File: src/rtl/gcd_ci_driver_if.sv
// Command and response streams of the GCD custom-instruction driver.
// The master is the fabric side; the slave is the driver.
interface gcd_ci_driver_if;
    logic        cmd_valid;
    logic        cmd_ready;
    logic [31:0] cmd_dataa;
    logic [31:0] cmd_datab;
    logic        rsp_valid;
    logic        rsp_ready;
    logic [31:0] rsp_result;
    logic        rsp_timeout;

    modport master (
        output cmd_valid, cmd_dataa, cmd_datab, rsp_ready,
        input  cmd_ready, rsp_valid, rsp_result, rsp_timeout
    );

    modport slave (
        input  cmd_valid, cmd_dataa, cmd_datab, rsp_ready,
        output cmd_ready, rsp_valid, rsp_result, rsp_timeout
    );
endinterface

File: src/rtl/gcd_ci_driver.sv
// Initiator for the multi-cycle GCD custom-instruction handshake.
// Buffers operand pairs, issues them to the responder, returns results.
module gcd_ci_driver #(
    parameter int DEPTH   = 4,
    parameter int TIMEOUT = 1024
) (
    input  logic                     clk,
    input  logic                     reset,
    gcd_ci_driver_if.slave           bus,
    output logic                     ci_clk_en,
    output logic                     ci_start,
    output logic [31:0]              ci_dataa,
    output logic [31:0]              ci_datab,
    input  logic [31:0]              ci_result,
    input  logic                     ci_done,
    output logic                     busy,
    output logic [$clog2(DEPTH):0]   pending
);
    localparam int AW = $clog2(DEPTH);
    localparam int TW = $clog2(TIMEOUT);

    typedef enum logic [1:0] {IDLE, ISSUE, WAIT, RESP} state_t;

    state_t        state;
    logic [63:0]   mem [DEPTH];
    logic [AW-1:0] wr_ptr;
    logic [AW-1:0] rd_ptr;
    logic [AW:0]   count;
    logic [TW-1:0] timer;
    logic          push;
    logic          pop;
    logic [31:0]   head_a;
    logic [31:0]   head_b;

    assign push          = bus.cmd_valid && bus.cmd_ready;
    assign pop           = (state == IDLE) && (count != '0);
    assign {head_a, head_b} = mem[rd_ptr];

    assign bus.cmd_ready = (count != (AW+1)'(DEPTH));
    assign bus.rsp_valid = (state == RESP);
    assign ci_clk_en     = (state == ISSUE) || (state == WAIT);
    assign ci_start      = (state == ISSUE);
    assign busy          = (state != IDLE) || (count != '0);
    assign pending       = count;

    always_ff @(posedge clk) begin
        if (push) mem[wr_ptr] <= {bus.cmd_dataa, bus.cmd_datab};
    end

    always_ff @(posedge clk or negedge reset) begin
        if (!reset) begin
            state           <= IDLE;
            wr_ptr          <= '0;
            rd_ptr          <= '0;
            count           <= '0;
            timer           <= '0;
            ci_dataa        <= '0;
            ci_datab        <= '0;
            bus.rsp_result  <= '0;
            bus.rsp_timeout <= 1'b0;
        end else begin
            if (push) wr_ptr <= wr_ptr + 1'b1;
            if (pop)  rd_ptr <= rd_ptr + 1'b1;
            count <= count + (AW+1)'(push) - (AW+1)'(pop);

            unique case (state)
                IDLE: begin
                    if (pop) begin
                        // A zero operand would never finish in the responder
                        if (head_a == '0 || head_b == '0) begin
                            bus.rsp_result  <= head_a | head_b;
                            bus.rsp_timeout <= 1'b0;
                            state           <= RESP;
                        end else begin
                            ci_dataa <= head_a;
                            ci_datab <= head_b;
                            state    <= ISSUE;
                        end
                    end
                end
                ISSUE: begin
                    timer <= '0;
                    state <= WAIT;
                end
                WAIT: begin
                    timer <= timer + 1'b1;
                    if (ci_done) begin
                        bus.rsp_result  <= ci_result;
                        bus.rsp_timeout <= 1'b0;
                        state           <= RESP;
                    end else if (timer == TW'(TIMEOUT - 1)) begin
                        bus.rsp_result  <= '0;
                        bus.rsp_timeout <= 1'b1;
                        state           <= RESP;
                    end
                end
                RESP: begin
                    if (bus.rsp_ready) state <= IDLE;
                end
                default: state <= IDLE;
            endcase
        end
    end
endmodule

File: src/flat_wrapper.sv
// flat-port wrapper written by rule: the top's interface ports become plain ports
module gcd_ci_driver_flat 
#(
    parameter int DEPTH   = 4,
    parameter int TIMEOUT = 1024
)
  (clk, reset, ci_clk_en, ci_start, ci_dataa, ci_datab, ci_result, ci_done, busy, pending, bus_cmd_valid, bus_cmd_dataa, bus_cmd_datab, bus_rsp_ready, bus_cmd_ready, bus_rsp_valid, bus_rsp_result, bus_rsp_timeout);
  gcd_ci_driver_if bus_i ();
  input  logic clk;
  input  logic reset;
  output logic ci_clk_en;
  output logic ci_start;
  output logic [31:0] ci_dataa;
  output logic [31:0] ci_datab;
  input  logic [31:0] ci_result;
  input  logic ci_done;
  output logic busy;
  output logic [$clog2(DEPTH):0] pending;
  input wire logic [$bits(bus_i.cmd_valid)-1:0] bus_cmd_valid;
  input wire logic [$bits(bus_i.cmd_dataa)-1:0] bus_cmd_dataa;
  input wire logic [$bits(bus_i.cmd_datab)-1:0] bus_cmd_datab;
  input wire logic [$bits(bus_i.rsp_ready)-1:0] bus_rsp_ready;
  output wire logic [$bits(bus_i.cmd_ready)-1:0] bus_cmd_ready;
  output wire logic [$bits(bus_i.rsp_valid)-1:0] bus_rsp_valid;
  output wire logic [$bits(bus_i.rsp_result)-1:0] bus_rsp_result;
  output wire logic [$bits(bus_i.rsp_timeout)-1:0] bus_rsp_timeout;
  assign bus_i.cmd_valid = bus_cmd_valid;
  assign bus_i.cmd_dataa = bus_cmd_dataa;
  assign bus_i.cmd_datab = bus_cmd_datab;
  assign bus_i.rsp_ready = bus_rsp_ready;
  assign bus_cmd_ready = bus_i.cmd_ready;
  assign bus_rsp_valid = bus_i.rsp_valid;
  assign bus_rsp_result = bus_i.rsp_result;
  assign bus_rsp_timeout = bus_i.rsp_timeout;
  gcd_ci_driver #(.DEPTH(DEPTH), .TIMEOUT(TIMEOUT)) u_core (.clk(clk), .reset(reset), .bus(bus_i), .ci_clk_en(ci_clk_en), .ci_start(ci_start), .ci_dataa(ci_dataa), .ci_datab(ci_datab), .ci_result(ci_result), .ci_done(ci_done), .busy(busy), .pending(pending));
endmodule
File: config.mk
export PLATFORM = asap7
export DESIGN_NAME = gcd_ci_driver_flat
export DESIGN_NICKNAME = d
export VERILOG_FILES = /design/src/rtl/gcd_ci_driver_if.sv /design/src/rtl/gcd_ci_driver.sv /design/src/flat_wrapper.sv
export SDC_FILE = /design/constraint.sdc
export NUM_CORES = 1
export LEC_CHECK = 0
export BUFFER_PORTS_ARGS = -buffer_cell BUFx2_ASAP7_75t_R
export CORE_ASPECT_RATIO = 0.75
export CORE_MARGIN = 1
export CORE_UTILIZATION = 60
export CORNER = BC
export CTS_CLUSTER_SIZE = 8
export DETAILED_ROUTE_END_ITERATION = 8
export PLACE_DENSITY = 0.82
export RECOVER_POWER = 50
export SYNTH_ARGS = -nofsm -noshare
export SYNTH_HDL_FRONTEND = slang
export SYNTH_SLANG_ARGS = --single-unit
File: constraint.sdc
# times in ps, capacitances in fF
create_clock -name clk -period 410 [get_ports clk]
set_clock_uncertainty 5 [all_clocks]
set_input_delay 20.5 -clock clk [delete_from_list [all_inputs] [get_ports clk]]
set_output_delay 20.5 -clock clk [all_outputs]
set_load 0.5 [all_outputs]
==> metrics.txt, run 1 <==
Setup violations, final=98; Avg Cell Area, Syn=between 0.1 and 0.15 um^2; share of layout cells above drive strength 1=32.8%; Tmin final=493 ps; Nets=2883; peak supply drop=0.0108 V; clk buf depth=3; worst setup path end=u_core.state[1]; gp weighted congestion=~0.63; post-synthesis cell type count=31; Worst Path Arrival=roughly 540 ps; leakage=194 nW; peak per-stage delay on the critical path=77 ps; Wirelength per Cell=2.55 um; TNS Setup=-6619 ps; Slew headroom=-6.42%; IO Count=206; CP endpoint kind=flop; R2R setup slack=-83 ps; Worst Setup Start Kind=flop; Yosys Warn Count=1; Synth top area share=27.1%; number of global-route vias before repair=between 20000 and 25000; cells on worst reg2reg path=9; antenna-violating nets left=0; # rows=68; Core ar.=453 um^2; # fillers=1902; die width=26.7 um; CTS tree=done; CP bufs+invs=3; synth cell count leaders=AO21x1, NOR2x1, DFFHQNx1; most common flop cell mapped by yosys=DFFHQNx1; # clock sinks=372; first-pass GRT wire length=11100 um; worst r2r src=u_core.rd_ptr[0]; actual slew at the worst max-slew pin=341 ps; antenna cells=0; crit path kind=reg -> reg; number of port buffers=205; Reg clk slew, reported paths=8 ps; most common cell in the netlist=AO21x1; # placed instances=2433; Mapped Cells=2103; #FFs+latches synth=about 370; CTS Root Cell=BUFx8; peak fanout along the critical path=149; Total Power=9.94 mW; r2r endpoint=u_core.state[1]; failing checks=slew limit, setup timing; total CTS buffers=52; GRT overflow=0; total track usage=between 10% and 20%; initial core utilization=between 60 and 70%; routed wl M4=1280 um; number of remaining DRC errors=0; Area contributors post-synth=DFFHQNx1, DFFASRHQNx1, AO21x1; CP Depth=9; crit-path most repeated cell=OR4x1; Finished Layout Cells=between 2000 and 3000; DIE AREA=roughly 550 um^2; sequential fraction of the synthesis area=around 43%; final wirelength=7490 um; status=finished with violations; min-delay src=bus_cmd_datab[8]; P&R area growth vs syn=24.0%; post-layout util=75.4%; total of max-cap violations=0; HP Class=in -> reg; Async S/R FF share, synth=31.2%; Final WS setup=-83.3 ps; cells along the critical path=BUFx24, OA211x2, OR4x1, OR4x1, OR4x2, BUFx6f, AO21x1, AOI22x1, BUFx2; H-tree Lvls=2; slowest CP cell=OA211x2; Cell Pwr Density=29100 nW/um^2; Iteration-0 DRC Markers=744; CP required=about 460 ps; total number of vias=23000; Final HPWL DP=around 5000 um; endpoints failing hold=0; drt first pass iters=5; die height=20.6 um; largest net degree at the start of global routing=150; unrepaired setup endpoints after global routing=no; M2 WL=2280 um; Vias per Instance=7.81; Mapped Area=275 um^2; final slew viol count=59; top cell type by total area after synthesis=DFFHQNx1; maximum clock rate=slightly above 2 GHz; Worst-Skew Late Latency=79 ps; Final period util=120%; crit path from=u_core.rd_ptr[0]; M3 WL=3610 um; CP delay by family, top=compound AO/OA/AOI/OAI gates
-- registers in the layout, indices dropped and copies added (netlist names) --
signal	flops
u_core.state	2
u_core.ci_datab	32
u_core.timer	10
u_core.bus.rsp_result	32
u_core.bus.rsp_timeout	1
u_core.mem	256
u_core.ci_dataa	32
u_core.wr_ptr	2
u_core.rd_ptr	2
u_core.pending	3
-- kinds of logic after synthesis --
logic type	Yosys count	synth area share, %
AO/OA/AOI/OAI	598	23.5
XOR/XNOR	7	0.408
adder cells (fa/ha/maj)	1	0.0741
buffers and inverters	425	8.78
flip-flops	372	43.1
other	1	0.0159
AND/OR/NAND/NOR	699	24.2
-- worst min-delay path by stage --
| stage | endpoint | slack [ps] | cells after the start |
|---|---|---|---|
| floorplan | u_core.bus.rsp_result[0] | -1 | 0 |
| global placement | u_core.state[1] | 26 | 2 |
| detailed placement | u_core.state[1] | 26 | 2 |
| CTS | u_core.bus.rsp_result[25] | 0.5 | 6 |
| global route | u_core.wr_ptr[1] | -0.2 | 6 |
| finish | u_core.mem[1][8] | 3 | 6 |
-- tightest hold or removal path, stage by stage --
cell,delay (ps)
BUFx2,10
BUFx2,12
BUFx2,12
BUFx2,12
BUFx2,14
AO21x1,16
-- cell usage in the layout (no fill, tap or decap), types with 31 or more instances in the layout --
master	count
BUFx16f	47
BUFx3	31
DFFHQNx1	256
NAND2x1	133
NOR3x1	32
AO21x1	331
NOR2x1	330
OA211x2	133
TIEHIx1	116
OR4x1	40
DFFASRHQNx1	116
BUFx2	656
AND4x1	98
INVx1	255
AOI21x1	68
-- metrics by stage --
stage	area, um^2	worst slack, ps	hold slack (ps)
6_report	342	-83.3	2.89
5_1_grt	342	0.902	-0.175
4_1_cts	341	16.3	0.544
3_5_place_dp	292	37.0	26.1
3_3_place_gp	292	36.2	26.0
2_1_floorplan	280	98.4	-1.40
-- report_power, final --
part / leakage (nW) / switching, mW / internal [mW]
Clock: 17.5 / 0.637 / 1.19
Combinational: 123 / 2.53 / 2.37
Sequential: 53.8 / 0.597 / 2.62
Total: 194 / 3.76 / 6.18
-- area by class of cell --
type / count / area (um^2) / area share (%)
Sequential cell: 372 / 119 / 34.7
Multi-Input combinational cell: 1305 / 133 / 38.9
Tap cell: 136 / 3.97 / 1.16
Timing Repair Buffer: 679 / 51.5 / 15.1
Tie cell: 116 / 5.07 / 1.49
Clock inverter: 3 / 0.598 / 0.175
Clock buffer: 76 / 17.7 / 5.18
Inverter: 255 / 11.2 / 3.27
-- layer usage --
metal / track usage [%] / part of all wire, % / vias up
M7: 0 / 0.013 / -
M6: 0.150 / 0.11 / 2
M5: 4.52 / 4.2 / 10
M4: 6.77 / 17 / 323
M3: 31.7 / 48 / 2177
M2: 35.1 / 30 / 12100
M1: - / - / 8392
-- what timing repair did --
item                       in CTS  in global routing
hold endpoints to repair      331                  0
setup endpoints to repair       0                 98
hold buffers                  422                  0
setup buffers                   0                  8
gates resized for setup         0                  1
Note: power is estimated with default switching activity, not from simulation.
==> inputs of run 2 (changes only) <==
--- a/config.mk
+++ b/config.mk
@@ -6,6 +6,7 @@
 export NUM_CORES = 1
 export LEC_CHECK = 0
 export BUFFER_PORTS_ARGS = -buffer_cell BUFx2_ASAP7_75t_R
+export CAP_MARGIN = 30
 export CORE_ASPECT_RATIO = 0.75
 export CORE_MARGIN = 1
 export CORE_UTILIZATION = 60
@@ -13,7 +14,7 @@
 export CTS_CLUSTER_SIZE = 8
 export DETAILED_ROUTE_END_ITERATION = 8
 export PLACE_DENSITY = 0.82
-export RECOVER_POWER = 50
+export RECOVER_POWER = 25
 export SYNTH_ARGS = -nofsm -noshare
 export SYNTH_HDL_FRONTEND = slang
 export SYNTH_SLANG_ARGS = --single-unit
==> run 2 against run 1 <==
  * The flow still finishes with violations (slew limit, setup timing)
  * Via count hardly changed
  * Utilization hardly changed
  * Clock-buffer cell count stayed put
  * Sequential share of layout area hardly changed
  * Sequential cell count stayed put
  * Non-clock buffer count stayed put
  * Cell count stayed put
  * Critical path depth stayed put
  * Worst setup slack worse by 1.3 ps
  * Largest cell class unchanged
  * Maximum frequency is 0.27% lower
  * Routed wire length hardly changed
  * Register-to-register slack hardly changed
==> metrics.txt, run 2 (synthesis results as in run 1) <==
status=finished with violations (unchanged); failing checks=slew limit, setup timing (unchanged); r2r endpoint=u_core.state[1] (unchanged); min-delay src=bus_cmd_datab[8] (unchanged); register area=119 um^2 (unchanged); Net Sw Frac=37.9% (about the same); leakage=194 nW (about the same); hold endpoint=u_core.mem[1][8] (unchanged); first-pass GRT wire length=11100 um (unchanged); most frequent cells in the layout=BUFx2, AO21x1, NOR2x1, DFFHQNx1, INVx1 (unchanged); Total Power=9.94 mW (about the same); maximum clock rate=2.02 GHz (was 2.03 GHz); total CTS buffers=52 (unchanged); Core ar.=453 um^2 (unchanged); Tmin final=495 ps (was 493 ps); share of layout cells above drive strength 1=32.8% (unchanged); CTS Root Cell=BUFx8 (unchanged); # fillers=1898 (was 1902); Final Cell Area=342 um^2 (about the same); die width=26.7 um (unchanged); Vias per Instance=7.81 (about the same); actual slew at the worst max-slew pin=341 ps (about the same); # placed instances=2433 (unchanged); Slew headroom=-6.41% (was -6.42%); # clock sinks=372 (unchanged); M2 WL=2280 um (about the same); number of port buffers=205 (unchanged); P_int=6.17 mW (was 6.18 mW); final wirelength=7490 um (about the same); peak supply drop=0.0108 V (about the same); CP required=460 ps (about the same); largest net degree at the start of global routing=150 (unchanged); DP Worst Slack=37.0 ps (unchanged); antenna cells=0 (unchanged); unrepaired setup endpoints after global routing=no (unchanged); H-tree Lvls=2 (unchanged); Top reg by flops=u_core.mem (unchanged); part of the power in combinational logic=49.2% (about the same); Nets=2883 (unchanged); highest routed layer=M7 (unchanged); total track usage=15.9% (unchanged); clk buf depth=3 (unchanged); number of remaining DRC errors=0 (unchanged); CTS tree=done (unchanged); Reg clk slew, reported paths=8 ps (about the same); Finished Layout Cells=2942 (unchanged); routed wl M4=1270 um (was 1280 um); final slew viol count=58 (was 59); Cell Pwr Density=29100 nW/um^2 (about the same); Iteration-0 DRC Markers=739 (was 744); endpoints failing hold=0 (unchanged); P&R area growth vs syn=24.1% (was 24.0%); CP endpoint kind=flop (unchanged); M3 WL=3610 um (about the same); Worst-Skew Late Latency=79 ps (about the same); # rows=68 (unchanged); initial core utilization=60.8% (unchanged); gp weighted congestion=0.627 (unchanged); peak fanout along the critical path=149 (unchanged); sequential share of power=32.4% (about the same); number of global-route vias before repair=20600 (unchanged); Wirelength per Cell=2.55 um (about the same); total of max-cap violations=0 (unchanged); Placement Cell Area=292 um^2 (unchanged); Switch Pwr=3.76 mW (about the same); HP Class=in -> reg (unchanged); Final period util=121% (was 120%); Final HPWL DP=4870 um (unchanged); hold depth=6 (unchanged); Multi-input gate area=133 um^2 (about the same); Final WS setup=-84.7 ps (was -83.3 ps); Worst Setup Start Kind=flop (unchanged); drt first pass iters=5 (unchanged); worst hold margin=2.89 ps (about the same); Largest register FFs=256 (unchanged); Worst Path Arrival=545 ps (was 544 ps); DIE AREA=550 um^2 (unchanged); IO Count=206 (unchanged); antenna-violating nets left=0 (unchanged); Setup violations, final=98 (unchanged); GRT overflow=0 (unchanged); crit path kind=reg -> reg (unchanged); R2R setup slack=-85 ps (was -83 ps); die height=20.6 um (unchanged); worst r2r src=u_core.rd_ptr[0] (unchanged); post-layout util=75.4% (about the same); cells on worst reg2reg path=9 (unchanged); commonest non-fill, non-tap cell in the layout=BUFx2 (unchanged); clock power share=18.4% (about the same); total number of vias=23000 (about the same); TNS Setup=-6657 ps (was -6619 ps)
==> run 2: power by group through the flow <==
stage	Clock, mW	Combinational, mW	Sequential, mW
final	1.82	4.89	3.22
after global routing	1.86	4.99	3.25
after CTS	1.81	4.72	3.20
after detailed placement	0	4.43	3.23
after global placement	0	4.38	3.22
after floorplan	0	3.71	3.14
==> run 2: worst max-delay path, stage by stage, from the launching register on <==
cell	delay [ps]
DFFASRHQNx1	52
BUFx24	31
OA211x2	77
OR4x1	29
OR4x1	25
OR4x2	53
BUFx6f	32
AO21x1	25
AOI22x1	11
BUFx2	16
==> run 2: repair_timing <==
| action | in CTS | in global routing |
|---|---|---|
| setup endpoints to repair | 0 | 98 |
| hold buffers | 422 | 0 |
| gates resized for setup | 0 | 1 |
| setup buffers | 0 | 8 |
| hold endpoints to repair | 331 | 0 |
==> run 2: area by class of cell <==
cell class / instances / share of cell area [%]
tie cells: 116 / 1.48
inverters: 255 / 3.26
well taps: 136 / 1.16
clock inverters: 3 / 0.175
repair buffers: 679 / 15.1
clock buffers: 76 / 5.18
multi-input cells: 1305 / 38.9
flip-flops and latches: 372 / 34.7
==> run 2: worst max-delay path by stage <==
| stage | startpoint | to | slack, ps | cells after the start |
|---|---|---|---|---|
| finish | u_core.rd_ptr[0] | u_core.state[1] | -85 | 9 |
| global route | u_core.rd_ptr[0] | u_core.state[1] | 0.9 | 9 |
| CTS | u_core.rd_ptr[0] | u_core.state[1] | 16 | 9 |
| detailed placement | u_core.rd_ptr[0] | u_core.ci_datab[17] | 37 | 8 |
| global placement | u_core.rd_ptr[0] | u_core.ci_datab[13] | 36 | 8 |
| floorplan | u_core.rd_ptr[0] | u_core.state[1] | 98 | 11 |
==> run 2: per-layer routing <==
layer | vias to the layer above | GRT usage, %
M6 | 2 | 0.150
M7 | - | 0
M4 | 318 | 6.77
M3 | 2175 | 31.7
M5 | 10 | 4.52
M1 | 8392 | -
M2 | 12100 | 35.1
==> inputs of run 3 (changes only) <==
==> constraint.sdc (replaced) <==
# times in ps, capacitances in fF
create_clock -name clk -period 460 [get_ports clk]
set_clock_uncertainty 5 [all_clocks]
set_input_delay 23 -clock clk [delete_from_list [all_inputs] [get_ports clk]]
set_output_delay 23 -clock clk [all_outputs]
set_load 0.5 [all_outputs]
==> run 3 against run 2 <==
  * Utilization decreased by 0.12 points
  * Worst hold slack got worse by 1.9 ps
  * Highest routed layer is now M6
  * Global-route usage increased by 0.27 points
  * Critical path depth unchanged
  * The run still ends with slew limit, setup timing unresolved
  * Non-clock buffer count decreased by 15
  * Worst setup slack got worse by 34 ps
  * Power decreased by 10%
  * Register-to-register slack got worse by 34 ps
  * Cell count decreased by 0.51%
  * Sequential power decreased by 11%
  * Maximum frequency decreased by 15%
==> metrics.txt, run 3 (synthesis results as in run 1) <==
status=finished with violations (unchanged); failing checks=slew limit, setup timing (unchanged); Worst-Skew Late Latency=78 ps (was 79 ps); Vias per Instance=7.88 (was 7.81); number of port buffers=205 (unchanged); Top reg by flops=u_core.mem (unchanged); Worst Setup Start Kind=flop (unchanged); CP delay by family, top=compound AO/OA/AOI/OAI gates (unchanged); # clock sinks=372 (unchanged); number of remaining DRC errors=0 (unchanged); CP Depth=9 (unchanged); sequential share of power=32.3% (was 32.4%); GRT overflow=0 (unchanged); clk buf depth=3 (unchanged); share of layout cells above drive strength 1=32.4% (was 32.8%); Tmin final=579 ps (was 495 ps); commonest non-fill, non-tap cell in the layout=BUFx2 (unchanged); Wirelength per Cell=2.59 um (was 2.55 um); leakage=193 nW (was 194 nW); largest net degree at the start of global routing=142 (was 150); total track usage=16.2% (was 15.9%); antenna-violating nets left=0 (unchanged); IO Count=206 (unchanged); Net Sw Frac=37.9% (about the same); maximum clock rate=1.73 GHz (was 2.02 GHz); Iteration-0 DRC Markers=773 (was 739); Final WS setup=-119 ps (was -84.7 ps); Core ar.=453 um^2 (unchanged); Final HPWL DP=4880 um (was 4870 um); cells on worst reg2reg path=9 (unchanged); CTS tree=done (unchanged); final wirelength=7590 um (was 7490 um); # fillers=1939 (was 1898); cells along the critical path=BUFx24, OA211x2, OR4x1, OR4x1, OR4x2, BUFx6f, AO21x1, AOI22x1, BUFx2 (unchanged); CP required=512 ps (was 460 ps); gp weighted congestion=0.607 (was 0.627); drt first pass iters=6 (was 5); CP endpoint kind=flop (unchanged); Setup violations, final=98 (unchanged); Slew headroom=-38.6% (was -6.41%); crit-path most repeated cell=OR4x1 (unchanged); crit path kind=reg -> reg (unchanged); Reg clk slew, reported paths=9 ps (was 8 ps); DIE AREA=550 um^2 (unchanged); P_int=5.54 mW (was 6.17 mW); Multi-input gate area=133 um^2 (unchanged); TNS Setup=-8136 ps (was -6657 ps); part of the power in combinational logic=49.3% (was 49.2%); # rows=68 (unchanged); register area=119 um^2 (unchanged); Switch Pwr=3.37 mW (was 3.76 mW); peak supply drop=0.00782 V (was 0.0108 V); peak per-stage delay on the critical path=89 ps (was 77 ps); number of global-route vias before repair=20500 (was 20600); antenna cells=0 (unchanged); total of max-cap violations=0 (unchanged); most frequent cells in the layout=BUFx2, AO21x1, NOR2x1, DFFHQNx1, INVx1 (unchanged); initial core utilization=60.8% (unchanged); Cell Pwr Density=26100 nW/um^2 (was 29100 nW/um^2); die width=26.7 um (unchanged); HP Class=in -> reg (unchanged); P&R area growth vs syn=23.9% (was 24.1%); DP Worst Slack=71.0 ps (was 37.0 ps); endpoints failing hold=0 (unchanged); Worst Path Arrival=631 ps (was 545 ps); Final period util=126% (was 121%); die height=20.6 um (unchanged); final slew viol count=111 (was 58); hold depth=5 (was 6); clock power share=18.5% (was 18.4%); total CTS buffers=52 (unchanged); Largest register FFs=256 (unchanged); slowest CP cell=OA211x2 (unchanged); H-tree Lvls=2 (unchanged); first-pass GRT wire length=11300 um (was 11100 um); CP bufs+invs=3 (unchanged); total number of vias=23100 (was 23000); peak fanout along the critical path=141 (was 149); Nets=2868 (was 2883); actual slew at the worst max-slew pin=444 ps (was 341 ps); CTS Root Cell=BUFx8 (unchanged)
run 3: layout make-up:
cell class / count / share of cell area (%)
Tap cell: 136 / 1.16
Multi-Input combinational cell: 1305 / 39.0
Tie cell: 116 / 1.49
Clock inverter: 4 / 0.355
Timing Repair Buffer: 664 / 14.8
Inverter: 255 / 3.27
Sequential cell: 372 / 34.8
Clock buffer: 75 / 5.17
run 3: per-layer routing:
| metal | share of wire, % | vias up | GRT usage [%] | wire length [um] |
|---|---|---|---|---|
| M1 | - | 8363 | - | - |
| M2 | 32 | 12200 | 36.8 | 2410 |
| M3 | 48 | 2180 | 31.8 | 3610 |
| M4 | 17 | 277 | 7.06 | 1300 |
| M5 | 3.5 | 2 | 3.84 | 268 |
| M6 | 0.013 | 0 | 0 | 1 |
| M7 | 0 | - | 0 | 0 |
run 3: power by group through the flow:
| stage | Clock [mW] | Sequential [mW] | Combinational, mW |
|---|---|---|---|
| after global placement | 0 | 2.87 | 3.91 |
| final | 1.65 | 2.87 | 4.39 |
| after CTS | 1.63 | 2.86 | 4.22 |
| after global routing | 1.68 | 2.90 | 4.47 |
| after floorplan | 0 | 2.80 | 3.31 |
| after detailed placement | 0 | 2.88 | 3.96 |
run 3: final timing paths:
kind | slack, ps | endpoint | from
max | -119 | u_core.state[1] | u_core.rd_ptr[0]
max reg2reg | -119 | u_core.state[1] | u_core.rd_ptr[0]
min in group asynchronous | 7 | u_core.timer[2] | reset
min | 1 | u_core.mem[3][25] | bus_cmd_datab[25]
min reg2reg | 35 | u_core.ci_dataa[28] | u_core.ci_dataa[28]
max in group asynchronous | 354 | u_core.ci_dataa[22] | reset
run 3: through the flow:
| step | cell area, um^2 | total power, mW | util, % | hold slack, ps | std cells |
|---|---|---|---|---|---|
| 6_report | 341 | 8.91 | 75.3 | 1.03 | 2927 |
| 5_1_grt | 341 | 9.06 | 75.3 | 0.573 | 2927 |
| 4_1_cts | 340 | 8.71 | 75.1 | 0.203 | 2922 |
| 3_5_place_dp | 291 | 6.84 | 64.2 | 27.3 | 2420 |
| 3_3_place_gp | 291 | 6.78 | 64.2 | 26.8 | 2420 |
| 2_1_floorplan | 280 | 6.11 | - | 1.10 | 2218 |
run 3: repair_timing:
item,4_1_cts,5_1_grt
hold buffers,423,0
resized for setup,0,1
hold endpoints to repair,338,0
setup buffers,0,3
setup endpoints to repair,0,32
run 3: worst min-delay path, delay by kind of cell:
family,cells,cell delay [ps]
AO/OA/AOI/OAI,1,16
buffers and inverters,4,52
